**src/rtl/pc_seq_pkg.sv**
```systemverilog
// Shared definitions for the program-counter sequencer: operation encodings
// and the stack-occupancy width helper.
package pc_seq_pkg;

  // Encodings 6 and 7 are deliberately left out; the sequencer treats them as illegal.
  typedef enum logic [2:0] {
    INC    = 3'd0,
    JUMP   = 3'd1,
    BRANCH = 3'd2,
    CALL   = 3'd3,
    RET    = 3'd4,
    HOLD   = 3'd5
  } op_e;

  function automatic int sp_width(input int depth);
    return $clog2(depth + 1);
  endfunction

endpackage

```
**src/rtl/pc_stack.sv**
```systemverilog
// Return-address LIFO for the PC sequencer. Updates on the falling clock edge;
// the caller guarantees push and pop are never asserted together.
module pc_stack
  import pc_seq_pkg::*;
#(
  parameter int ADDR_W      = 8,
  parameter int STACK_DEPTH = 4
) (
  input  logic                                 clk,
  input  logic                                 rst,
  input  logic                                 push,
  input  logic                                 pop,
  input  logic [ADDR_W-1:0]                    din,
  output logic [ADDR_W-1:0]                    dout,
  output logic [sp_width(STACK_DEPTH)-1:0]     count,
  output logic                                 full,
  output logic                                 empty
);

  localparam int CNT_W = sp_width(STACK_DEPTH);

  logic [ADDR_W-1:0] mem [STACK_DEPTH];

  assign full  = (count == CNT_W'(STACK_DEPTH));
  assign empty = (count == '0);

  // NOTE: sequential state uses non-blocking assignments so every register
  // samples the pre-edge values, independent of statement order.
  always_ff @(negedge clk or negedge rst) begin
    if (!rst) begin
      count <= '0;
    end else if (push && !full) begin
      count <= count + CNT_W'(1);
    end else if (pop && !empty) begin
      count <= count - CNT_W'(1);
    end
  end

  // NOTE: the storage array has no reset; entries at or above count are never
  // read, so clearing them would only add reset fan-out.
  always_ff @(negedge clk) begin
    if (push && !full) begin
      for (int i = 0; i < STACK_DEPTH; i++) begin
        if (CNT_W'(i) == count) mem[i] <= din;
      end
    end
  end

  always_comb begin
    dout = '0;
    for (int i = 0; i < STACK_DEPTH; i++) begin
      if (CNT_W'(i + 1) == count) dout = mem[i];
    end
  end

endmodule

```
**src/rtl/pc_sequencer.sv**
```systemverilog
// Program-counter sequencer: INC/JUMP/BRANCH/CALL/RET/HOLD with a return-address
// stack, falling-edge state updates, one-edge ack and a sticky fault flag.
module pc_sequencer
  import pc_seq_pkg::*;
#(
  parameter int                ADDR_W      = 8,
  parameter int                STACK_DEPTH = 4,
  parameter logic [ADDR_W-1:0] RESET_VEC   = '0
) (
  input  logic                             clk,
  input  logic                             rst,
  input  logic                             en,
  input  logic [2:0]                       op,
  input  logic [ADDR_W-1:0]                target,
  input  logic [ADDR_W-1:0]                offset,
  input  logic                             cond,
  output logic [ADDR_W-1:0]                pc_out,
  output logic                             ack,
  output logic [sp_width(STACK_DEPTH)-1:0] sp,
  output logic                             fault
);

  logic [ADDR_W-1:0] pc_inc;
  logic [ADDR_W-1:0] pc_next;
  logic [ADDR_W-1:0] stack_top;
  logic              push;
  logic              pop;
  logic              fault_set;
  logic              stack_full;
  logic              stack_empty;

  assign pc_inc = pc_out + ADDR_W'(1);

  pc_stack #(
    .ADDR_W      (ADDR_W),
    .STACK_DEPTH (STACK_DEPTH)
  ) u_stack (
    .clk   (clk),
    .rst   (rst),
    .push  (push),
    .pop   (pop),
    .din   (pc_inc),
    .dout  (stack_top),
    .count (sp),
    .full  (stack_full),
    .empty (stack_empty)
  );

  // NOTE: every output of this block gets a default first, so no path leaves
  // a signal unassigned and no latch is inferred.
  always_comb begin
    pc_next   = pc_out;
    push      = 1'b0;
    pop       = 1'b0;
    fault_set = 1'b0;
    if (en) begin
      case (op)
        INC:    pc_next = pc_inc;
        JUMP:   pc_next = target;
        BRANCH: pc_next = cond ? pc_out + offset : pc_inc;
        CALL: begin
          if (stack_full) begin
            fault_set = 1'b1;
          end else begin
            push    = 1'b1;
            pc_next = target;
          end
        end
        RET: begin
          if (stack_empty) begin
            fault_set = 1'b1;
          end else begin
            pop     = 1'b1;
            pc_next = stack_top;
          end
        end
        HOLD:    ;
        default: fault_set = 1'b1;
      endcase
    end
  end

  always_ff @(negedge clk or negedge rst) begin
    if (!rst) begin
      pc_out <= RESET_VEC;
      ack    <= 1'b0;
      fault  <= 1'b0;
    end else begin
      pc_out <= pc_next;
      ack    <= en;
      if (fault_set) fault <= 1'b1;
    end
  end

endmodule

```
**config.mk**
```make
export PLATFORM = asap7
export DESIGN_NAME = pc_sequencer
export DESIGN_NICKNAME = d
export VERILOG_FILES = /design/src/rtl/pc_seq_pkg.sv /design/src/rtl/pc_stack.sv /design/src/rtl/pc_sequencer.sv
export SDC_FILE = /design/constraint.sdc
export NUM_CORES = 1
export LEC_CHECK = 0
export BUFFER_PORTS_ARGS = -buffer_cell BUFx4_ASAP7_75t_R
export CORE_ASPECT_RATIO = 0.8
export CORE_MARGIN = 3
export CORE_UTILIZATION = 59
export CORNER = TC
export DETAILED_ROUTE_END_ITERATION = 7
export HOLD_SLACK_MARGIN = 3.0
export PLACE_DENSITY = 0.82
export SYNTH_ARGS = -nofsm -noshare
export SYNTH_HDL_FRONTEND = slang
export SYNTH_SLANG_ARGS = --single-unit
```
**constraint.sdc**
```tcl
# times in ps, capacitances in fF
create_clock -name clk -period 350 [get_ports clk]
set_input_delay 0 -clock clk [delete_from_list [all_inputs] [get_ports clk]]
set_output_delay 0 -clock clk [all_outputs]
set_load 10 [all_outputs]
```
==> run metrics, run 1 <==
number of global-route vias before repair=3304; Critical Path End Type=output pin; Power Total=~1100 µW; crit path cell chain=INVx2 > BUFx6f; Sink Count=45; worst hold path type=reg -> reg; Power Density=just under 20000 nW/µm²; max-slew violation count=0; WP data required=350 ps; Syn. warnings=1; M3 wire length=477 µm; Final Util=just over 80%; DRT Pass-1 Iters=6; Via density=7.11; CTS buffer count=5; Hold Fails Final Rpt=0; Syn Inst Count=roughly 340; drt total wl=1.06 mm; post-synthesis register bit count=45; Max Cap Violations=0; Worst EP arrival=approximately 370 ps; antenna viol nets, final=0; final setup vio count=11; Residual DRC=0; Post-Place Setup Slack=-53.7 ps; share of cells above drive strength 1=46.5%; setup slack after layout=-15.9 ps; M4 WL=175 µm; IO Pins=36; CTS tree=built; syn_area_per_cell=0.128 µm²; Root Buffer=BUFx2; Setup CP Type=reg -> out; I/O Buffers=35; M2 Wirelength=379 µm; area delta synth->final=28.1%; H-tree depth=2; register area share after synthesis=32.6%; Remaining Overflow, GRT=0; crit path max fanout=2; Leakage Power=0.0493 µW; ANT cells=0; Iter 0 DRT Violations=91; Cell Rows=27; violated checks=setup timing; clk_skew=about 21 ps; die area=214 µm²; post-synth cell types=40; Clock Tree Buf Depth=2; Final nets=478; Worst slew margin=74.8%; Clock transition at path regs=34 ps; Die Wd=15.6 µm; Sum Neg Setup Slack=-70.0 ps; unrepaired setup endpoints after global routing=true; fillers=about 330; startpoint types=flip-flop; hpwl dp=800 µm; core area=69.7 µm²; crit path max-delay cell type=DFFASRHQNx1; first-pass GRT wire length=1.64 mm; status=complete, but fails checks; synthesized cell area=43.8 µm²; ys async rst share=28.9%; die height=13.7 µm; Skew-Pair Late Insertion Delay=72 ps; peak supply drop=0.00524 V; WL per Instance=2.08 µm; top_reg_cell synth=DFFLQNx1; CP max stage delay=73 ps; Worst-Margin Slew=80.7 ps; Vias=3611; Starting Density=between 60% and 70%; Placer Congestion=about 0.58; GRT Util Overall=5.76%; pin count of the biggest net entering global routing=17
[kinds of logic after synthesis]
logic type / Yosys count / share of synthesized area, %
xor+xnor: 16 / 5.89
simple gates: 112 / 23.0
other cells: 1 / 0.0999
fa+ha+maj: 4 / 1.36
flops: 45 / 32.6
buf+inv: 50 / 6.62
compound gates: 114 / 30.4
[sequential cells by signal (all words and copies together) (netlist names)]
signal / cells
fault: 1
pc_out: 8
u_stack.count: 3
u_stack.mem: 32
ack: 1
[worst max-delay path: cells and delay by family (launching register included)]
family                 cells  cell delay, ps
buffers and inverters      2              42
DFF                        1              73
[report_power, final]
group / total [µW] / internal [µW] / switching, µW
Sequential: 315 / 260 / 54.9
Clock: 95.8 / 35.7 / 60.1
Combinational: 685 / 354 / 331
[routing by layer]
| metal | track usage (%) | share of wire [%] | vias to the layer above |
|---|---|---|---|
| M7 | 0 | 0 | - |
| M4 | 2.53 | 17 | 39 |
| M3 | 10.7 | 45 | 280 |
| M1 | - | - | 1401 |
| M6 | 0 | 0 | 0 |
| M5 | 1.19 | 2.5 | 0 |
| M2 | 13.5 | 36 | 1891 |
[repair_timing]
| action | 4_1_cts | 5_1_grt |
|---|---|---|
| hold buffers | 0 | 0 |
| pin swaps | 0 | 1 |
| setup endpoints to repair | 13 | 14 |
| setup buffers | 16 | 7 |
| gates resized for setup | 30 | 5 |
[cell usage in the layout, fill, tap and decap left out, drive strengths merged, types with 2 or more instances in the layout]
master / n
AO32: 5
OR2: 2
AND2: 18
NAND2: 49
AND3: 9
OAI22: 10
AOI22: 3
DFFLQN: 32
AO22: 3
XOR2: 7
AOI21: 3
NOR2: 15
AO221: 6
MAJ: 3
OA31: 4
OR4: 9
AO222: 3
XNOR2: 9
OR3: 6
DFFASRHQN: 13
OA211: 6
BUF: 109
INV: 41
TIEHI: 13
OA21: 33
OAI21: 4
AO21: 31
[worst paths after layout]
| check | startpoint | to | slack (ps) | cells past startpoint |
|---|---|---|---|---|
| max in group asynchronous | rst | pc_out[2] | 222 | 1 |
| worst max register to register | pc_out[1] | pc_out[7] | 8 | 7 |
| worst min register to register | u_stack.mem[2][1] | u_stack.mem[2][1] | 61 | 1 |
| worst min-delay path | u_stack.mem[2][1] | u_stack.mem[2][1] | 61 | 1 |
| worst max-delay path | pc_out[1] | pc_out[1] | -16 | 2 |
| min in group asynchronous | rst | pc_out[1] | 103 | 1 |
[cell type report]
class,count,area (µm²),area share (%)
Clock buffer,7,0.642,1.14
Tie cell,13,0.569,1.01
Timing Repair Buffer,102,10.2,18.1
Inverter,28,1.43,2.55
Clock inverter,13,0.569,1.01
Sequential cell,45,14.3,25.4
Tap cell,54,1.57,2.81
Multi-Input combinational cell,246,26.9,47.9
[stage by stage]
step	hold WS [ps]	std cells	cell area, µm²
2_1_floorplan	56.9	354	45.0
3_3_place_gp	62.5	466	52.2
3_5_place_dp	62.6	466	52.2
4_1_cts	60.1	501	55.4
5_1_grt	63.8	508	56.1
6_report	61.2	508	56.1
[Yosys cell counts (all sizes together), types with 9 or more instances]
cell	count	area, µm²
AND2	18	1.57
AND3	9	0.787
DFFASRHQN	13	4.93
BUF	21	1.62
OAI22	10	1.46
XNOR2	9	1.46
NAND2	49	4.29
DFFLQN	32	9.33
AO21	31	2.71
NOR2	15	1.31
OR4	9	0.933
INV	29	1.28
OA21	33	3.37
(Power assumes the default switching activity.)
==> run 2, diff against run 1 <==
--- a/config.mk
+++ b/config.mk
@@ -13,6 +13,7 @@
 export DETAILED_ROUTE_END_ITERATION = 7
 export HOLD_SLACK_MARGIN = 3.0
 export PLACE_DENSITY = 0.82
+export RECOVER_POWER = 100
 export SYNTH_ARGS = -nofsm -noshare
 export SYNTH_HDL_FRONTEND = slang
 export SYNTH_SLANG_ARGS = --single-unit
==> run metrics, run 2 (synthesis gave the netlist of run 1 again) <==
area delta synth->final=27.4%; Clock Tree Buf Depth=2; setup slack after layout=-16.5 ps; GRT Util Overall=5.76%; Power Density=approximately 20000 nW/µm²; Worst-Margin Slew=82.1 ps; final non-filler cell total=508; max-slew violation count=0; Buf+Inv Stages, Crit Path=2; drt total wl=1.07 mm; antenna viol nets, final=0; unrepaired setup endpoints after global routing=true; core area=69.7 µm²; crit path max-delay cell type=DFFASRHQNx1; Skew-Pair Late Insertion Delay=72 ps; hpwl dp=800 µm; WP data required=approximately 350 ps; hold_ws=61.2 ps; Top Registers=u_stack.mem: 32 flops, pc_out: 8 flops, u_stack.count: 3 flops; startpoint types=flip-flop; crit path cell chain=INVx2 > BUFx6f; Top reg by flops=u_stack.mem; Critical Path End Type=output pin; peak supply drop=~0.0052 V; Setup CP Type=reg -> out; M4 WL=173 µm; number of global-route vias before repair=3304; I/O Buffers=35; Starting Density=62.9%; CTS Hold Bufs=0; die area=approximately 210 µm²; pin count of the biggest net entering global routing=17; CTS tree=built; first-pass GRT wire length=1.64 mm; Flop pwr share=28.8%; Via density=7.12; crit-path leading delay family=flip-flops; DRT Pass-1 Iters=4; most frequent cells in the layout=60 x BUFx3, 46 x NAND2x1, 33 x OA21x2; Final nets=478; crit path max fanout=2; commonest non-fill, non-tap cell in the layout=BUFx3; power share of the clock group=8.8%; Worst EP arrival=around 370 ps; P_sw=446 µW; ANT cells=0; Cell Rows=27; WL per Instance=about 2.1 µm; die height=roughly 14 µm; IO Pins=36; Sink Count=45; M3 wire length=~480 µm; Comb pwr share=62.4%; Leakage Power=0.0485 µW; share of cells above drive strength 1=46.3%; H-tree depth=2; Die Wd=between 15 and 20 µm; Placer Congestion=0.580; Root Buffer=BUFx2; Max Cap Violations=0; M2 Wirelength=382 µm; Hold Fails Final Rpt=0; Residual DRC=0; Vias=between 3000 and 4000; status=complete, but fails checks; worst hold path type=reg -> reg; cell internal pwr=roughly 650 µW; Worst slew margin=74.4%; Inst Count DP=around 470; Iter 0 DRT Violations=83; Clock transition at path regs=34 ps; CP max stage delay=approximately 74 ps; max reg flops=32; Final Util=80.1%; violated checks=setup timing; final setup vio count=11; Remaining Overflow, GRT=0; CTS buffer count=5; Sw Ratio=40.7%; clk_skew=21.8 ps
## run 2: cell count changes in the layout (fill, tap and decap cells not counted)
cell    before  now
INVx1       29   30
AND2x4       2    0
INVx4        1    0
BUFx6f      16   15
BUFx4       22   21
AND2x2      16   18
BUFx2        6   12
BUFx3       64   60
## run 2: worst reg2reg max path, stage delays in order, from the launching register on
cell         delay [ps]
DFFASRHQNx1          74
BUFx3                32
OR4x2                54
OR4x1                47
XNOR2x1              27
OA21x2               26
OR4x1                38
OA211x2              36
## run 2: power by group through the flow
stage,Sequential [µW],Clock [µW],Combinational (µW)
after floorplan,313,9.09,487
after global placement,323,9.09,595
after detailed placement,324,9.09,601
after CTS,314,96.8,663
after global routing,318,102,706
final,315,96.2,682
## run 2: layout make-up
type | instances | area [µm²]
Clock inverter | 13 | 0.569
Timing Repair Buffer | 102 | 10.0
Multi-Input combinational cell | 246 | 26.8
Sequential cell | 45 | 14.3
Inverter | 28 | 1.39
Fill cell | 342 | 13.9
Tap cell | 54 | 1.57
Clock buffer | 7 | 0.642
Tie cell | 13 | 0.569
## run 2: what timing repair did
action,CTS,global route
pin swaps,0,1
setup buffers,16,7
endpoints found under the setup margin,13,14
resized for setup,30,5
## run 2: per-layer routing
layer | vias to the layer above | global-route usage [%] | share of wire, %
M1 | 1401 | - | -
M2 | 1889 | 13.5 | 36
M3 | 289 | 10.7 | 45
M4 | 39 | 2.53 | 16
M5 | 0 | 1.19 | 2.4
M6 | 0 | 0 | 0
M7 | - | 0 | 0
## run 2: path summary, 6_finish.rpt
check | cells past startpoint | startpoint | endpoint | slack (ps)
max | 2 | pc_out[1] | pc_out[1] | -17
min | 1 | u_stack.mem[2][1] | u_stack.mem[2][1] | 61
max reg2reg | 7 | pc_out[1] | pc_out[7] | 7
min reg2reg | 1 | u_stack.mem[2][1] | u_stack.mem[2][1] | 61
max in group asynchronous | 1 | rst | pc_out[2] | 219
min in group asynchronous | 1 | rst | u_stack.count[1] | 104
## run 2: stage by stage
stage	setup TNS, ps	worst slack, ps	power (µW)	instance area [µm²]
after floorplan	-73.7	-25.3	810	45.0
after global placement	-1197	-49.4	927	52.2
after detailed placement	-1275	-53.7	934	52.2
after CTS	-65.1	-14.0	1070	55.4
after global routing	-165	-21.2	1130	55.8
final	-73.0	-16.5	1090	55.8
==> run 3, diff against run 2 <==
--- a/config.mk
+++ b/config.mk
@@ -8,12 +8,14 @@
 export BUFFER_PORTS_ARGS = -buffer_cell BUFx4_ASAP7_75t_R
 export CORE_ASPECT_RATIO = 0.8
 export CORE_MARGIN = 3
-export CORE_UTILIZATION = 59
+export CORE_UTILIZATION = 60
 export CORNER = TC
 export DETAILED_ROUTE_END_ITERATION = 7
 export HOLD_SLACK_MARGIN = 3.0
-export PLACE_DENSITY = 0.82
+export PLACE_DENSITY = 0.83
 export RECOVER_POWER = 100
 export SYNTH_ARGS = -nofsm -noshare
 export SYNTH_HDL_FRONTEND = slang
+export SYNTH_HIERARCHICAL = 1
+export SYNTH_MINIMUM_KEEP_SIZE = 0
 export SYNTH_SLANG_ARGS = --single-unit
==> run metrics, run 3 <==
hpwl dp=826 µm; WP data required=350 ps; R2R Setup Slk=-5 ps; Clock Tree Buf Depth=2; Critical R2R Launch=u_stack/count[0]; status=complete, but fails checks; DRT Pass-1 Iters=4; Hold Path End=fault; Syn Inst Count=360; ys async rst share=between 20% and 30%; startpoint types=flip-flop; reg-to-reg endpoint=u_stack/mem[3][0]; die height=13.8 µm; Hold Path Origin=fault; Multi-input gate area=27.4 µm²; Cell Rows=27; post-route cell area=59.2 µm²; Starting Density=~65%; Buf+Inv Stages, Crit Path=2; top_reg_cell synth=DFFLQNx1; peak supply drop=0.00556 V; Top Registers=u_stack/mem: 32 flops, pc_out: 8 flops, u_stack/count: 3 flops; Final nets=roughly 500; Yosys top cell by area=DFFLQNx1; I/O Buffers=35; post-synth cell types=40; Root Buffer=BUFx2; antenna viol nets, final=0; Critical Path End Type=output pin; Power Density=17800 nW/µm²; Residual DRC=0; core area=70.5 µm²; Post-Place Setup Slack=-73.4 ps; WL per Instance=between 2 and 2.5 µm; register area=14.3 µm²; crit path cell chain=INVx8 > BUFx12f; synth top area cells=DFFLQNx1 20%, DFFASRHQNx1 11%, AO21x1 8.4%, NOR2x1 5.4%, OA21x2 4.7%; synthesized cell area=~46 µm²; ANT cells=0; first-pass GRT wire length=1.71 mm; Sink Count=45; register area share after synthesis=31.3%; commonest non-fill, non-tap cell in the layout=BUFx3; Syn. warnings=33; crit-path leading delay family=flip-flops; Leakage Power=between 0.05 and 0.06 µW; unrepaired setup endpoints after global routing=true; number of global-route vias before repair=about 3400; Top reg by flops=u_stack/mem; post-synthesis register bit count=45; pin count of the biggest net entering global routing=18; die area=between 200 and 250 µm²; Die Wd=15.7 µm; syn_area_per_cell=0.127 µm²; CTS tree=built; most frequent cell after synthesis=AO21x1; Placement Cell Area=54.9 µm²; max reg flops=32; Skew-Pair Late Insertion Delay=75 ps; Inst Count DP=around 490; area delta synth->final=29.9%; Iter 0 DRT Violations=76; Hold Path Stages=2; Placer Congestion=0.577; final non-filler cell total=535; drt total wl=1.11 mm; fillers=330; most common library cells after synthesis=44 x AO21x1, 34 x INVx1, 32 x DFFLQNx1; worst hold path type=reg -> reg; Via density=7.16; max-slew violation count=0; CTS buffer count=5; Remaining Overflow, GRT=0; IO Pins=36; clk_skew=between 20 and 25 ps; CP max stage delay=between 80 and 90 ps; Clock transition at path regs=16 ps; Worst-Margin Slew=63.8 ps; reg2reg path depth=9; Hold Fails Final Rpt=0; Worst EP arrival=roughly 370 ps; share of the synthesized area in the top cell type=20.5%; crit path max-delay cell type=DFFASRHQNx1; crit path max fanout=2; GRT Util Overall=5.88%; Max Cap Violations=0; H-tree depth=2; share of cells above drive strength 1=around 47%; setup slack after layout=-17.1 ps; final setup vio count=36; Setup CP Type=reg -> out; most frequent cells in the layout=57 x BUFx3, 44 x AO21x1, 34 x INVx1; Vias=~3800; violated checks=setup timing; Worst slew margin=between 80% and 90%
## run 3: cell types whose count changed in the layout (fill, tap and decap cells not counted), sizes merged, moves of 5 or more
cell   change
AND4       +5
AO21      +15
AO22       +7
BUF       +12
INV       +10
NAND2     -26
NOR2      +13
OA21      -12
OR2        +7
## run 3: worst max path at each step
stage / startpoint / to / slack, ps / cells after the start
2_1_floorplan: offset[0] / pc_out[6] / -45 / 8
3_3_place_gp: offset[0] / pc_out[4] / -69 / 9
3_5_place_dp: offset[0] / pc_out[6] / -73 / 9
4_1_cts: u_stack/count[2] / sp[2] / -17 / 2
5_1_grt: u_stack/count[2] / sp[2] / -25 / 2
6_report: u_stack/count[2] / sp[2] / -17 / 2
## run 3: power breakdown
part           leakage, µW  internal (µW)  switching (µW)
Clock              0.00119           36.3            69.1
Sequential         0.00961            260            54.9
Combinational       0.0415            334             299
## run 3: metal layers
| layer | share of wire [%] | up-vias | GRT usage, % | wire, µm |
|---|---|---|---|---|
| M2 | 39 | 2027 | 14.0 | 428 |
| M4 | 13 | 28 | 2.08 | 140 |
| M6 | 0 | 0 | 0 | 0 |
| M1 | - | 1480 | - | - |
| M7 | 0 | - | 0 | 0 |
| M5 | 2.3 | 0 | 0.943 | 25 |
| M3 | 46 | 297 | 11.3 | 515 |
## run 3: kinds of logic after synthesis
group                    after synthesis  synth area share [%]
adder cells (fa/ha/maj)                4                  1.31
other                                  2                 0.192
XOR/XNOR                              16                  5.66
flip-flops                            45                  31.3
AO/OA/AOI/OAI                        116                  28.8
AND/OR/NAND/NOR                      115                  22.9
buffers and inverters                 62                  9.89
## run 3: repair_timing
action,4_1_cts,5_1_grt
hold buffers,0,0
resized for setup,34,11
endpoints found under the setup margin,16,47
pin swaps,3,9
setup buffers,15,8
cloned,0,2
## run 3: final cells by class
| cell class | instances | share of cell area [%] |
|---|---|---|
| clock buffers | 6 | 0.961 |
| clock inverters | 15 | 1.26 |
| inverters | 36 | 3.28 |
| multi-input cells | 251 | 46.2 |
| flip-flops and latches | 45 | 24.1 |
| well taps | 54 | 2.66 |
| tie cells | 13 | 0.961 |
| repair buffers | 115 | 20.6 |
## run 3: through the flow
step / hold WS (ps) / total power, µW / util (%) / setup TNS [ps]
after detailed placement: 68.2 / 883 / 77.8 / -1152
after global placement: 68.0 / 874 / 77.8 / -1062
after global routing: 71.5 / 1090 / 84.0 / -526
final: 69.3 / 1050 / 84.0 / -160
after floorplan: 67.2 / 784 / - / -319
after CTS: 70.4 / 1020 / 82.5 / -70.9
## run 3: worst register-to-register path: cells and delay by family (launching register included)
family / cells / stage delay (ps)
compound gates: 1 / 27
buf+inv: 5 / 106
flops: 1 / 69
simple gates: 3 / 128
